==> src/rtl/instr_prefetch.sv <==
// rtl/instr_prefetch.sv - instruction prefetch queue between imem port and IF/ID
// Sequential fetcher with in-flight PC tagging, DEPTH-entry queue and redirect flush.
module instr_prefetch #(
  parameter int          DEPTH    = 4,
  parameter logic [31:0] RESET_PC = 32'h0000_0000
) (
  input  logic        clk,
  input  logic        rst,
  output logic        mem_req,
  output logic [31:0] mem_addr,
  input  logic        mem_gnt,
  input  logic        mem_rvalid,
  input  logic [31:0] mem_rdata,
  input  logic        i_stall,
  input  logic        i_redirect,
  input  logic [31:0] i_redirect_pc,
  output logic        o_valid,
  output logic [31:0] o_code,
  output logic [31:0] o_pc,
  output logic [31:0] o_pc4
);

  localparam int AW = $clog2(DEPTH);
  localparam int CW = AW + 1;
  localparam logic [AW-1:0] PTR_ONE = AW'(1);
  localparam logic [CW-1:0] CNT_ONE = CW'(1);
  localparam logic [CW-1:0] CNT_MAX = CW'(DEPTH);
  localparam logic [CW:0]   SUM_MAX = (CW+1)'(DEPTH);

  logic [31:0]   fetch_pc;
  logic [31:0]   code_q      [DEPTH];
  logic [31:0]   pc_q        [DEPTH];
  logic [31:0]   inflight_pc [DEPTH];
  logic [AW-1:0] wr_ptr, rd_ptr, if_wr_ptr, if_rd_ptr;
  logic [CW-1:0] count, outstanding, discard;
  logic [CW:0]   committed;
  logic          issue, rsp, keep, pop;

  // Requests still owed to the queue: stale (discarded) responses do not reserve a slot.
  assign committed = {1'b0, count} + {1'b0, outstanding} - {1'b0, discard};

  assign mem_req  = rst & ~i_redirect & (committed < SUM_MAX) & (outstanding < CNT_MAX);
  assign mem_addr = fetch_pc;

  assign issue = mem_req & mem_gnt;
  assign rsp   = mem_rvalid & (outstanding != '0);
  assign keep  = rsp & (discard == '0) & ~i_redirect;
  assign pop   = o_valid & ~i_stall & ~i_redirect;

  assign o_valid = (count != '0);
  assign o_code  = o_valid ? code_q[rd_ptr] : 32'h0;
  assign o_pc    = o_valid ? pc_q[rd_ptr] : 32'h0;
  assign o_pc4   = o_valid ? (pc_q[rd_ptr] + 32'd4) : 32'h0;

  always_ff @(posedge clk or negedge rst) begin
    if (!rst) begin
      fetch_pc    <= RESET_PC;
      wr_ptr      <= '0;
      rd_ptr      <= '0;
      if_wr_ptr   <= '0;
      if_rd_ptr   <= '0;
      count       <= '0;
      outstanding <= '0;
      discard     <= '0;
    end else begin
      if (issue) begin
        fetch_pc  <= fetch_pc + 32'd4;
        if_wr_ptr <= if_wr_ptr + PTR_ONE;
      end
      // The in-flight PC FIFO survives redirects so it stays aligned with the memory.
      if (rsp) if_rd_ptr <= if_rd_ptr + PTR_ONE;
      outstanding <= outstanding + (issue ? CNT_ONE : '0) - (rsp ? CNT_ONE : '0);

      if (i_redirect) begin
        fetch_pc <= {i_redirect_pc[31:2], 2'b00};
        count    <= '0;
        wr_ptr   <= '0;
        rd_ptr   <= '0;
        discard  <= outstanding - (rsp ? CNT_ONE : '0);
      end else begin
        if (rsp && discard != '0) discard <= discard - CNT_ONE;
        if (keep) wr_ptr <= wr_ptr + PTR_ONE;
        if (pop)  rd_ptr <= rd_ptr + PTR_ONE;
        count <= count + (keep ? CNT_ONE : '0) - (pop ? CNT_ONE : '0);
      end
    end
  end

  always_ff @(posedge clk) begin
    if (issue) inflight_pc[if_wr_ptr] <= fetch_pc;
    if (keep) begin
      code_q[wr_ptr] <= mem_rdata;
      pc_q[wr_ptr]   <= inflight_pc[if_rd_ptr];
    end
  end

endmodule

==> config.mk <==
export PLATFORM = asap7
export DESIGN_NAME = instr_prefetch
export DESIGN_NICKNAME = d
export VERILOG_FILES = /design/src/rtl/instr_prefetch.sv
export SDC_FILE = /design/constraint.sdc
export NUM_CORES = 1
export LEC_CHECK = 0
export BUFFER_PORTS_ARGS = -buffer_cell BUFx2_ASAP7_75t_R
export CAP_MARGIN = 20
export CORE_MARGIN = 0.5
export CORE_UTILIZATION = 40
export CORNER = BC
export DETAILED_ROUTE_END_ITERATION = 7
export PLACE_DENSITY = 0.59
export SKIP_LAST_GASP = 1
export SYNTH_ARGS = -nofsm -noshare
export SYNTH_HDL_FRONTEND = slang
export SYNTH_SLANG_ARGS = --single-unit
==> constraint.sdc <==
# times in ps, capacitances in fF
create_clock -name clk -period 370 [get_ports clk]
set_input_delay 55.5 -clock clk [delete_from_list [all_inputs] [get_ports clk]]
set_output_delay 55.5 -clock clk [all_outputs]
set_load 3 [all_outputs]
* Word-level counts from Yosys, hierarchy flattened
Memory sizes are Yosys's and may differ from the RTL's.
Cells that the tools add are included.
** Storage, ports and cells
- Register bits :: 49
- Latch bits :: 0
- Bits in writable memories :: 384
- ROM bits :: 0
- Bits of input ports :: 70
- Output and inout bits :: 130
- Word-level logic and storage cells :: 67
- Memories kept :: 3
** Operators by class
- $add $sub $neg :: 14
- Multipliers :: 0
- Div/mod/pow operators :: 0
- Magnitude comparators :: 2
- Equality and inequality tests :: 0
- Shift operators :: 0
- Multiplexer cells :: 20
- Bitwise operators :: 11
- Reductions and logical operators :: 9
** Memories
- code_q :: depth 4, width 32, read ports 1, clocked after Yosys merged registers in 0, write ports 1, RTL line 31 : logic [31:0] code_q [DEPTH];
- inflight_pc :: depth 4, width 32, read ports 1, clocked after Yosys merged registers in 0, write ports 1, RTL line 33 : logic [31:0] inflight_pc [DEPTH];
- pc_q :: depth 4, width 32, read ports 1, clocked after Yosys merged registers in 0, write ports 1, RTL line 32 : logic [31:0] pc_q [DEPTH];
** Operators by type and width (number)
- $mux W32 :: 5
- $add A32 B3 Y32 const B :: 2
- $and A1 B1 Y1 :: 9
- $mux W3 :: 3
- $reduce_bool A3 Y1 :: 3
- $add A2 B1 Y2 const B :: 4
- $mux W1 :: 8
- $mux W2 :: 4
- $reduce_bool A2 Y1 :: 4
- $add A3 B1 Y3 :: 2
- $sub A3 B1 Y3 :: 2
- $add A3 B3 Y4 :: 1
- $lt A4 B3 Y1 const B :: 1
- $sub A4 B3 Y4 :: 1
- $logic_not A3 Y1 :: 1
- $lt A3 B3 Y1 const B :: 1
- $sub A3 B1 Y3 const B :: 1
- $sub A3 B3 Y3 :: 1
- $not A1 Y1 :: 2
- $logic_and A1 B1 Y1 :: 1

* Depth between registers and ports, before layout
Gate-level depths: netlist of the first run.
- Depth in word-level cells :: 9
- Gate-level depth with buffers :: 14
- Gate-level depth less buffers :: 12

* Worst setup path after synthesis of the first run
OpenSTA, ideal clock, no wires.
- Path kind :: register -> register
- Start :: register outstanding[1]
- End :: register outstanding[1]
- Setup time :: 15.0 ps
- Data arrival time :: 370.9 ps
- Required time :: 355.0 ps
- Setup slack :: -16.0 ps
- Stages on the path, launching flop included :: 13
- Buffers on the path :: 2
- Period minus slack after synthesis :: 386.0 ps
- Path through :: DFFASRHQNx1 -> FAx1 -> OA21x2 -> AO21x1 -> FAx1 -> XNOR2x2 -> OR5x1 -> BUFx2 -> BUFx2 -> XOR2x2 -> NOR2x1 -> FAx1 -> INVx1
** On the way
- Longest elaborated chain between the ends :: 9
- Elaborated cells between the ends (all ways) :: 13
- Those cells by class :: add/sub: 4; order compare: 2; mux: 2; bitwise: 4; reduce/logical: 1
** Ends and longest elaborated chain
- start: declaration :: RTL line 35 : logic [CW-1:0] count, outstanding, discard;
- start signal: assignment :: RTL line 72 : outstanding <= outstanding + (issue ? CNT_ONE : '0) - (rsp ? CNT_ONE : '0);
- $add A3 B3 Y4 :: RTL line 40 : assign committed = {1'b0, count} + {1'b0, outstanding} - {1'b0, discard};
- $sub A4 B3 Y4 :: RTL line 40
- $lt A4 B3 Y1 :: RTL line 42 : assign mem_req = rst & ~i_redirect & (committed < SUM_MAX) & (outstanding < CNT_MAX);
- $and A1 B1 Y1 (2 in a row) :: RTL line 42
- $and A1 B1 Y1 :: RTL line 45 : assign issue = mem_req & mem_gnt;
- $mux W1 :: RTL line 72
- $add A3 B1 Y3 :: RTL line 72
- $sub A3 B3 Y3 (*) :: RTL line 72
Mark *: on every way between the ends. The rest lies on a longest branch, timed or not.
A chain may end at the register's enable or synchronous reset.

* Worst setup path after layout of the first run
- Start :: register rd_ptr[0]
- End :: output port o_pc4[26]
** On the way
- Longest elaborated chain between the ends :: 3
** Ends and longest elaborated chain
- start: declaration :: RTL line 34 : logic [AW-1:0] wr_ptr, rd_ptr, if_wr_ptr, if_rd_ptr;
- start signal: assignment :: RTL line 83 : if (pop) rd_ptr <= rd_ptr + PTR_ONE;
- $mem_v2 Z4 W32
- $add A32 B3 Y32 :: RTL line 53 : assign o_pc4 = o_valid ? (pc_q[rd_ptr] + 32'd4) : 32'h0;
- $mux W32 :: RTL line 53
- end: declaration :: RTL line 20 : output logic [31:0] o_pc4
Every way passes these cells.

==> results.yml, run 1 <==
worst_setup_path:
  reg2reg_to: "mem_addr[14]"
  slowest_delay_ps: 46
  crit_chain: "BUFx3, BUFx6f, NAND2x1, OA211x2, OA222x2, AND5x2, AND4x1, BUFx6f, BUFx12f, NAND3x2, AO21x1, BUFx3"
  cp.required_ps: 315
  endpoint_kind: "output pin"
  critPathLaunchType: "register"
  r2r_slack_ps: 2
  timing.rr.start: "discard[1]"
  worst_ep_arrival_time_ps: 355
  r2r_cells: 13
  critPathKind: "register to output pin"
  crit_path_max_fanout: 8
  cp_slowest_cell: "DFFASRHQNx1"
drt:
  wl_m4_um: 510
  first_pass_iters: 4
  drc: 0
  ant_nets: 0
  via_count: 20837
  drt_iter0_markers: 353
  wl_per_cell_um: 2.349
  wirelength_m2_um: 2811
  viasPerCell: 7.334
  wirelength_um: 6673
  wl_m3_um: 3225
synth:
  yosysTopAreaCell: "DFFHQNx1"
  synth_cell_types: 39
  synth-seq-cells: 415
  synth_top_area_share_pct: 35.76
  synth.cell_area_sq_um: 300.1
  ys.flop_type: "DFFHQNx1"
  ys_seq_area_share_pct: 41.70
  yosysWarnings: 1
  netlist_instances: 2344
  synth_top_cells_by_count: "368 x DFFHQNx1, 271 x NAND2x1, 265 x AND2x2, 249 x AO21x1, 223 x OA21x2"
  yosys.cell_count.top_type: "DFFHQNx1"
  yosys-top-cells-area: "DFFHQNx1 36%, NAND2x1 7.9%, AND2x2 7.7%"
  syn-mean-instance-area_sq_um: 0.1280
  async_reset_ff_share_pct: 11.33
sta:
  worst_slack_ps: -40.29
  period_share_pct: 110.9
  timing.hold.ws_ps: 5.197
  rsz0062_at_grt: "true"
  maxSlewHeadroom_pct: 35.94
  final.min_clock_period_ps: 410.3
  fmax_mhz: 2437
  fin_worst_skew_ps: 7.957
  max_slew.worst_pin.slew_ps: 205.0
  report.final.hold_viol_count: 0
  setup_viol_count_final: 25
  drv_slew: 0
power:
  switchingPower_mw: 3.026
  powerDensity_nw_per_um2: 24570
  ir_drop_mv: 9.791
  pwr-share-seq_pct: 32.5
  power_mw: 8.336
  leakage_nw: 238.4
  p_int_mw: 5.309
  swShare_pct: 36.31
  clock_power_share_pct: 16.2
  comb_power_share_pct: 51.3
cts:
  cts_root_buf: "BUFx8"
  clk_pin_slew_worst_paths_ps: 16
  cts_tree: "built"
  clk_latency_ps: 74
  cts_max_level: 1
  cts.sinks: 415
  clk_path_buf_depth: 3
  cts_inserted_buffers: 23
layout:
  antenna_cells: 0
  fin_nets: 2646
  post_route_cells_drive_above_1_share_pct: 42.85
  final_cells: 2841
  num-fill-cells: 3701
  utilization_pct: 45.54
  areaGrowthSynthToFinish_pct: 13.09
floorplanning:
  dieArea_sq_um: 805.9
  rows: 101
  initial_core_util_pct: 40.27
  die_w_um: 28.39
  die-height_um: 28.39
  io_pins: 200
  core_sq_um: 745.1
grt:
  gr-total-overflow: 0
  grt_pass1_wl_um: 10130
  grt_max_degree: 92
  grt_usage_pct: 9.699
  grt_pass1_vias: 19035
placement:
  dp_hpwl_um: 4250
  gp_congestion: 0.5574
  dp_cells: 2714
  port_buffers: 191
worst_hold_path:
  worstHoldPathCells: 3
  min_to: "mem_addr[30]"
  min_from: "i_redirect_pc[30]"
  hold_path.class: "input port to register"
job:
  maxCapViolations: 0
run_status:
  violations: "setup timing"
  status: "complete, but fails checks"
## worst max-delay path by stage
stage / from / end / depth (start not counted)
after floorplan: outstanding[1] / outstanding[1] / 12
after global placement: discard[1] / mem_addr[14] / 13
after detailed placement: discard[1] / mem_addr[14] / 13
after CTS: rd_ptr[0] / o_pc4[26] / 12
after global routing: rd_ptr[0] / o_pc4[26] / 12
final: rd_ptr[0] / o_pc4[26] / 12
## through the flow
stage | setup TNS, ps | setup WS, ps | cell area [sq um]
6_report | -734.2 | -40.29 | 339.3
5_1_grt | -1256 | -53.31 | 339.3
4_1_cts | -643.2 | -37.08 | 335.7
3_5_place_dp | 0 | 3.140 | 316.6
3_3_place_gp | 0 | 3.523 | 316.6
2_1_floorplan | 0 | 0.2444 | 302.4
## area by class of cell
type	count	area (sq um)	share of cell area [%]
Clock buffer	32	9.054	2.668
Timing Repair Buffer	330	30.71	9.049
Tap cell	253	7.377	2.174
Clock inverter	10	1.371	0.4039
Tie cell	53	2.318	0.6832
Multi-Input combinational cell	1530	153.5	45.25
Inverter	218	9.842	2.900
Sequential cell	415	125.1	36.87
## sequential cells by signal, indices dropped and copies added, names as in the netlist
register	count
count	3
discard	3
code_q	128
if_rd_ptr	2
inflight_pc	120
outstanding	3
wr_ptr	2
if_wr_ptr	2
mem_addr	30
pc_q	120
rd_ptr	2
## layer usage
| metal | vias to the layer above | GRT usage, % | part of all wire (%) |
|---|---|---|---|
| M1 | 8118 | - | - |
| M2 | 11544 | 24.27 | 42 |
| M3 | 1022 | 19.99 | 48 |
| M4 | 153 | 1.601 | 7.6 |
| M5 | 0 | 1.263 | 1.9 |
| M6 | 0 | 0 | 0 |
| M7 | - | 0 | 0 |
## kinds of logic after synthesis
kind of cell,count (synthesis),share of synthesized area (%)
simple gates,734,21.75
fa+ha+maj,6,0.3839
buf+inv,397,7.556
compound gates,760,26.98
flops,415,41.70
xor+xnor,30,1.603
other cells,2,0.02915
## power by group through the flow
| stage | clock network [mW] | logic, mW | registers [mW] |
|---|---|---|---|
| after floorplan | 0 | 3.30 | 2.75 |
| after detailed placement | 0 | 3.97 | 2.77 |
| final | 1.35 | 4.27 | 2.71 |
| after global routing | 1.41 | 4.46 | 2.73 |
| after CTS | 1.37 | 4.19 | 2.71 |
| after global placement | 0 | 3.94 | 2.76 |
## what timing repair did
action                                 in CTS  in global routing
pin swaps                                  29                 24
hold buffers                               41                  2
setup endpoints to repair                  30                104
gates cloned                                7                  4
gates resized for setup                    73                 33
endpoints found under the hold margin      73                  2
setup buffers                              16                 15
## critical path: cells and delay by family, from the launching register on
| kind | cells | cell delay [ps] |
|---|---|---|
| flops | 1 | 46 |
| simple gates | 4 | 74 |
| buf+inv | 5 | 87 |
| compound gates | 3 | 68 |
## placed cells by master (no fill, tap or decap), types with 59 or more instances in the layout
cell type,instances
OA21x2,223
NOR2x1,80
AOI21x1,97
AND2x2,262
INVx1,215
NAND2x1,257
OA211x2,127
AO21x1,242
DFFHQNx1,368
BUFx2,219
BUFx3,59
No activity file was read; power rests on OpenSTA's default activity.
==> inputs of run 2 (changes only) <==
==> constraint.sdc (replaced) <==
# times in ps, capacitances in fF
create_clock -name clk -period 370 [get_ports clk]
set_input_delay 55.5 -clock clk [delete_from_list [all_inputs] [get_ports clk]]
set_output_delay 55.5 -clock clk [all_outputs]
set_load 5 [all_outputs]
==> run 2 against run 1 <==
  * The run still ends with setup timing unresolved
  * Global-route usage decreased by 0.096 points
  * Total power increased by 0.59%
  * Sequential share of layout area rose by 0.47 points
  * Cell count shrank 0.18%
  * Register-to-register slack gained 7 ps
  * Critical path depth stayed put
  * Count of clock-buffer cells in the layout up 4
  * Setup slack improved by 7.4 ps
  * Clock power decreased by 4%
  * Largest power group unchanged
  * Highest routed layer unchanged
==> results.yml, run 2 (same netlist as run 1, synthesis figures left out) <==
run_status:
  status: "complete, but fails checks"
  violations: "setup timing"
worst_setup_path:
  cp_slowest_cell: "DFFASRHQNx1"
  cp_num_buf_inv: 5
  timing.rr.start: "discard[1]"
  path_delay_family: "simple AND/OR/NAND/NOR gates"
  worst_ep_arrival_time_ps: 347
  critPathKind: "register to output pin"
  cp.required_ps: 315
  slowest_delay_ps: 46
  endpoint_kind: "output pin"
  crit_chain: "BUFx6f, BUFx12f, BUFx12f, AND2x2, AO211x2, AOI22x1, AND4x1, AND4x2, BUFx6f, AND4x1, AO21x1, BUFx3"
  crit_path_max_fanout: 12
  reg2reg_to: "mem_addr[14]"
  r2r_slack_ps: 9
  r2r_cells: 13
  critPathLaunchType: "register"
layout:
  antenna_cells: 0
  areaGrowthSynthToFinish_pct: 11.66
  fin_nets: 2643
  top_register: "code_q"
  post_route_cells_drive_above_1_share_pct: 42.04
  utilization_pct: 44.96
  mostFrequentLayoutCells: "368 x DFFHQNx1, 269 x NAND2x1, 264 x AND2x2"
  top_regs: "code_q x128, inflight_pc x120, pc_q x120"
  final_common_cell: "DFFHQNx1"
  largest_reg_flops: 128
  num-fill-cells: 3727
drt:
  drt_iter0_markers: 404
  wl_per_cell_um: 2.312
  first_pass_iters: 4
  drc: 0
  ant_nets: 0
  wirelength_um: 6558
  via_count: 20725
  viasPerCell: 7.308
floorplanning:
  core_sq_um: 745.1
  initial_core_util_pct: 40.27
  dieArea_sq_um: 805.9
  die_w_um: 28.39
  die-height_um: 28.39
  io_pins: 200
  rows: 101
placement:
  port_buffers: 191
  dp_hpwl_um: 4296
  pre_cts_slack_ps: 11.73
  gp_congestion: 0.5582
cts:
  cts_tree: "built"
  cts_max_level: 1
  clk_path_buf_depth: 3
  cts_root_buf: "BUFx8"
  clk_latency_ps: 77
  clk_pin_slew_worst_paths_ps: 15
  cts.sinks: 415
  cts_inserted_buffers: 23
grt:
  gr-total-overflow: 0
  grt_usage_pct: 9.603
  grt_pass1_wl_um: 10060
  grt_max_degree: 92
  grt_pass1_vias: 18966
sta:
  maxSlewHeadroom_pct: 41.15
  fmax_mhz: 2482
  timing.hold.ws_ps: 4.813
  drv_slew: 0
  final.min_clock_period_ps: 402.9
  setup-tns-final_ps: -668.0
  report.final.hold_viol_count: 0
  fin_worst_skew_ps: 13.05
  period_share_pct: 108.9
  rsz0062_at_grt: "true"
  max_slew.worst_pin.slew_ps: 188.3
  worst_slack_ps: -32.87
  setup_viol_count_final: 34
power:
  powerDensity_nw_per_um2: 25030
  leakage_nw: 230.8
  ir_drop_mv: 13.11
job:
  maxCapViolations: 0
worst_hold_path:
  min_to: "mem_addr[13]"
  min_from: "i_redirect_pc[13]"
  hold_path.class: "input port to register"
  worstHoldPathCells: 3
-- run 2: report_power, final --
group / switching (mW) / leakage (nW) / internal (mW) / total, mW
Combinational: 2.27 / 164 / 2.10 / 4.37
Clock: 0.607 / 9.29 / 0.694 / 1.30
Sequential: 0.301 / 58.0 / 2.41 / 2.71
-- run 2: area by class of cell --
type	instances	area (sq um)	share of cell area (%)
sequential	415	125.1	37.35
inverter	218	9.579	2.859
multi-input combinational	1530	152.5	45.52
clock inverter	4	0.6707	0.2002
timing repair buffer	327	28.34	8.460
clock buffer	36	9.098	2.716
tie	53	2.318	0.6919
tap	253	7.377	2.202
-- run 2: through the flow --
| step | cell area, sq um | std cells | total power [mW] |
|---|---|---|---|
| floorplan | 302.4 | 2395 | 6.272 |
| global placement | 317.8 | 2723 | 6.960 |
| detailed placement | 317.8 | 2723 | 7.000 |
| CTS | 333.7 | 2822 | 8.405 |
| global route | 335.0 | 2836 | 8.657 |
| finish | 335.0 | 2836 | 8.385 |
-- run 2: per-layer routing --
metal / vias to the layer above / share of wire [%] / wire [um] / GRT usage (%)
M3: 934 / 48 / 3163 / 19.45
M6: 0 / 0 / 0 / 0
M5: 0 / 2.0 / 128 / 1.353
M2: 11533 / 43 / 2817 / 24.48
M7: - / 0 / 0 / 0
M4: 147 / 6.8 / 449 / 1.466
M1: 8111 / - / - / -
-- run 2: worst max path at each step --
stage | depth (start not counted) | slack (ps) | startpoint | to
after CTS | 11 | -37 | rd_ptr[0] | o_pc4[26]
after global placement | 13 | 14 | discard[1] | mem_addr[14]
after detailed placement | 12 | 12 | discard[1] | inflight_pc[0][24]
after floorplan | 12 | 0.2 | outstanding[1] | outstanding[1]
after global routing | 11 | -47 | rd_ptr[0] | o_pc4[26]
final | 12 | -33 | rd_ptr[0] | o_pc4[26]
-- run 2: repair_timing --
item | 4_1_cts | 5_1_grt
setup buffers | 14 | 1
setup endpoints to repair | 49 | 50
gates cloned | 5 | 1
resized for setup | 49 | 7
endpoints found under the hold margin | 71 | 13
pin swaps | 16 | 4
hold buffers | 40 | 12
-- run 2: tightest hold or removal path: stages --
cell	delay, ps
BUFx2	11
AO32x1	13
AO21x1	13
==> inputs of run 3 (changes only) <==
--- a/config.mk
+++ b/config.mk
@@ -7,6 +7,7 @@
 export LEC_CHECK = 0
 export BUFFER_PORTS_ARGS = -buffer_cell BUFx2_ASAP7_75t_R
 export CAP_MARGIN = 20
+export CORE_ASPECT_RATIO = 1.2
 export CORE_MARGIN = 0.5
 export CORE_UTILIZATION = 40
 export CORNER = BC
==> run 3 against run 2 <==
  * Critical path type unchanged
  * Combinational power up 5.0%
  * Register-to-register slack about the same
  * The flow still finishes with violations (setup timing)
  * Count of clock-buffer cells in the layout up 1
  * Routed wire length up 1.1%
  * Utilization up 0.97 points
  * Critical endpoint unchanged
  * Cell count unchanged
==> results.yml, run 3 (same netlist as run 1, synthesis figures left out) <==
cts:
  cts_inserted_buffers: 23
  cts_root_buf: "BUFx8"
  clk_latency_ps: 77
  cts_max_level: 1
  cts.sinks: 415
  clk_pin_slew_worst_paths_ps: 20
  cts_tree: "built"
  clk_path_buf_depth: 3
drt:
  viasPerCell: 7.336
  wl_m3_um: 3292
  wirelength_um: 6632
  wl_m4_um: 520
  first_pass_iters: 4
  drt_iter0_markers: 322
  drc: 0
  wirelength_m2_um: 2719
  ant_nets: 0
  via_count: 20805
  top_layer_used: "M5"
  wl_per_cell_um: 2.339
layout:
  mostFrequentLayoutCells: "368 x DFFHQNx1, 261 x AND2x2, 260 x NAND2x1"
  final_common_cell: "DFFHQNx1"
  fin_nets: 2674
  antenna_cells: 0
  final_area_sq_um: 340.3
  post_route_cells_drive_above_1_share_pct: 43.31
  areaGrowthSynthToFinish_pct: 13.42
  num-fill-cells: 3585
  top_register: "code_q"
  top_regs: "code_q x128, inflight_pc x120, pc_q x120"
  largest_reg_flops: 128
  utilization_pct: 45.93
grt:
  gr-total-overflow: 0
  grt_usage_pct: 9.611
  grt_max_degree: 92
  grt_pass1_vias: 19343
  grt_pass1_wl_um: 10120
worst_setup_path:
  worst_ep_arrival_time_ps: 357
  crit_path_max_fanout: 22
  endpoint_kind: "output pin"
  slowest_delay_ps: 46
  r2r_slack_ps: 9
  cp.required_ps: 315
  path_delay_family: "simple AND/OR/NAND/NOR gates"
  cp_slowest_cell: "DFFASRHQNx1"
  cp_num_buf_inv: 4
  critPathKind: "register to output pin"
  critPathLaunchType: "register"
  crit_chain: "BUFx6f, BUFx16f, NAND2x2, OA211x2, OA222x2, AND2x2, AND4x2, BUFx6f, AND4x1, AO21x1, BUFx3"
  path_common_cell: "BUFx6f"
sta:
  setup-tns-final_ps: -655.1
  report.final.hold_viol_count: 0
  drv_slew: 0
  rsz0062_at_grt: "true"
  max_slew.worst_pin.slew_ps: 191.0
  maxSlewHeadroom_pct: 40.30
  period_share_pct: 111.6
  fmax_mhz: 2422
  worst_slack_ps: -42.81
  final.min_clock_period_ps: 412.8
  fin_worst_skew_ps: 11.07
  setup_viol_count_final: 29
placement:
  port_buffers: 191
  gp_congestion: 0.5384
  placed_area_sq_um: 317.0
  dp_hpwl_um: 4262
  pre_cts_slack_ps: 2.442
floorplanning:
  initial_core_util_pct: 40.50
  die-height_um: 31.00
  rows: 110
  die_w_um: 26.00
  dieArea_sq_um: 806.1
  core_sq_um: 741.0
  io_pins: 200
worst_hold_path:
  hold_path.class: "input port to register"
job:
  maxCapViolations: 0
power:
  powerDensity_nw_per_um2: 25460
  leakage_nw: 238.8
  ir_drop_mv: 8.192
run_status:
  violations: "setup timing"
  status: "complete, but fails checks"
-- run 3: cell count changes in the layout (fill, tap and decap cells not counted), moves of 2 or more --
cell | previous run | this run
AND2x2 | 264 | 261
AND2x4 | 1 | 4
AND3x1 | 26 | 24
AND3x4 | 0 | 3
AND5x2 | 1 | 3
BUFx12 | 2 | 5
BUFx12f | 4 | 7
BUFx2 | 231 | 227
BUFx3 | 60 | 76
BUFx6f | 31 | 39
INVx5 | 0 | 2
INVx8 | 0 | 2
NAND2x1 | 269 | 260
NAND2x2 | 2 | 11
-- run 3: cell type report --
| type | count | area [sq um] | share of cell area [%] |
|---|---|---|---|
| flip-flops and latches | 415 | 125.1 | 36.77 |
| inverters | 218 | 9.667 | 2.840 |
| tie cells | 53 | 2.318 | 0.6812 |
| clock buffers | 37 | 9.681 | 2.845 |
| multi-input cells | 1531 | 154.1 | 45.27 |
| repair buffers | 357 | 32.56 | 9.567 |
| clock inverters | 5 | 0.4957 | 0.1457 |
| well taps | 220 | 6.415 | 1.885 |
-- run 3: where the power goes --
group | switching, mW | internal [mW] | total, mW
Clock | 0.615 | 0.746 | 1.36
Sequential | 0.301 | 2.41 | 2.71
Combinational | 2.36 | 2.23 | 4.59
-- run 3: worst paths after layout --
check | start | to | cells after the start
min | i_redirect_pc[22] | mem_addr[22] | 4
max in group asynchronous | rst | mem_addr[25] | 2
max | rd_ptr[0] | o_pc4[26] | 11
min in group asynchronous | rst | outstanding[0] | 2
max reg2reg | discard[1] | inflight_pc[2][16] | 12
min reg2reg | pc_q[0][9] | pc_q[0][9] | 1
-- run 3: per-layer routing --
metal | global-route usage [%] | vias to the layer above
M7 | 0 | -
M6 | 0 | 0
M5 | 1.147 | 0
M4 | 1.333 | 101
M3 | 20.31 | 996
M2 | 23.73 | 11528
M1 | - | 8180
-- run 3: repair_timing --
item,CTS,global route
resized for setup,66,57
endpoints found under the setup margin,52,52
pin swaps,15,20
setup buffers,20,19
gates cloned,7,2
hold buffers,59,0
endpoints found under the hold margin,90,0
-- run 3: stage by stage --
stage | power, mW | std cells | hold WS, ps
final | 8.664 | 2836 | 3.765
after CTS | 8.525 | 2816 | 0.6655
after global placement | 6.952 | 2688 | 34.78
after floorplan | 6.272 | 2395 | 33.98
after detailed placement | 6.989 | 2688 | 35.11
after global routing | 8.925 | 2836 | 1.916
-- run 3: worst reg2reg max path, stage delays in order (launching register included) --
cell         delay [ps]
DFFASRHQNx1          44
INVx1                13
FAx1                 44
OA21x2               19
AO21x1               19
FAx1                 35
NAND2x1              15
OR5x1                36
BUFx6f               18
OR3x2                38
BUFx10               25
NAND2x1              27
OA21x2               17
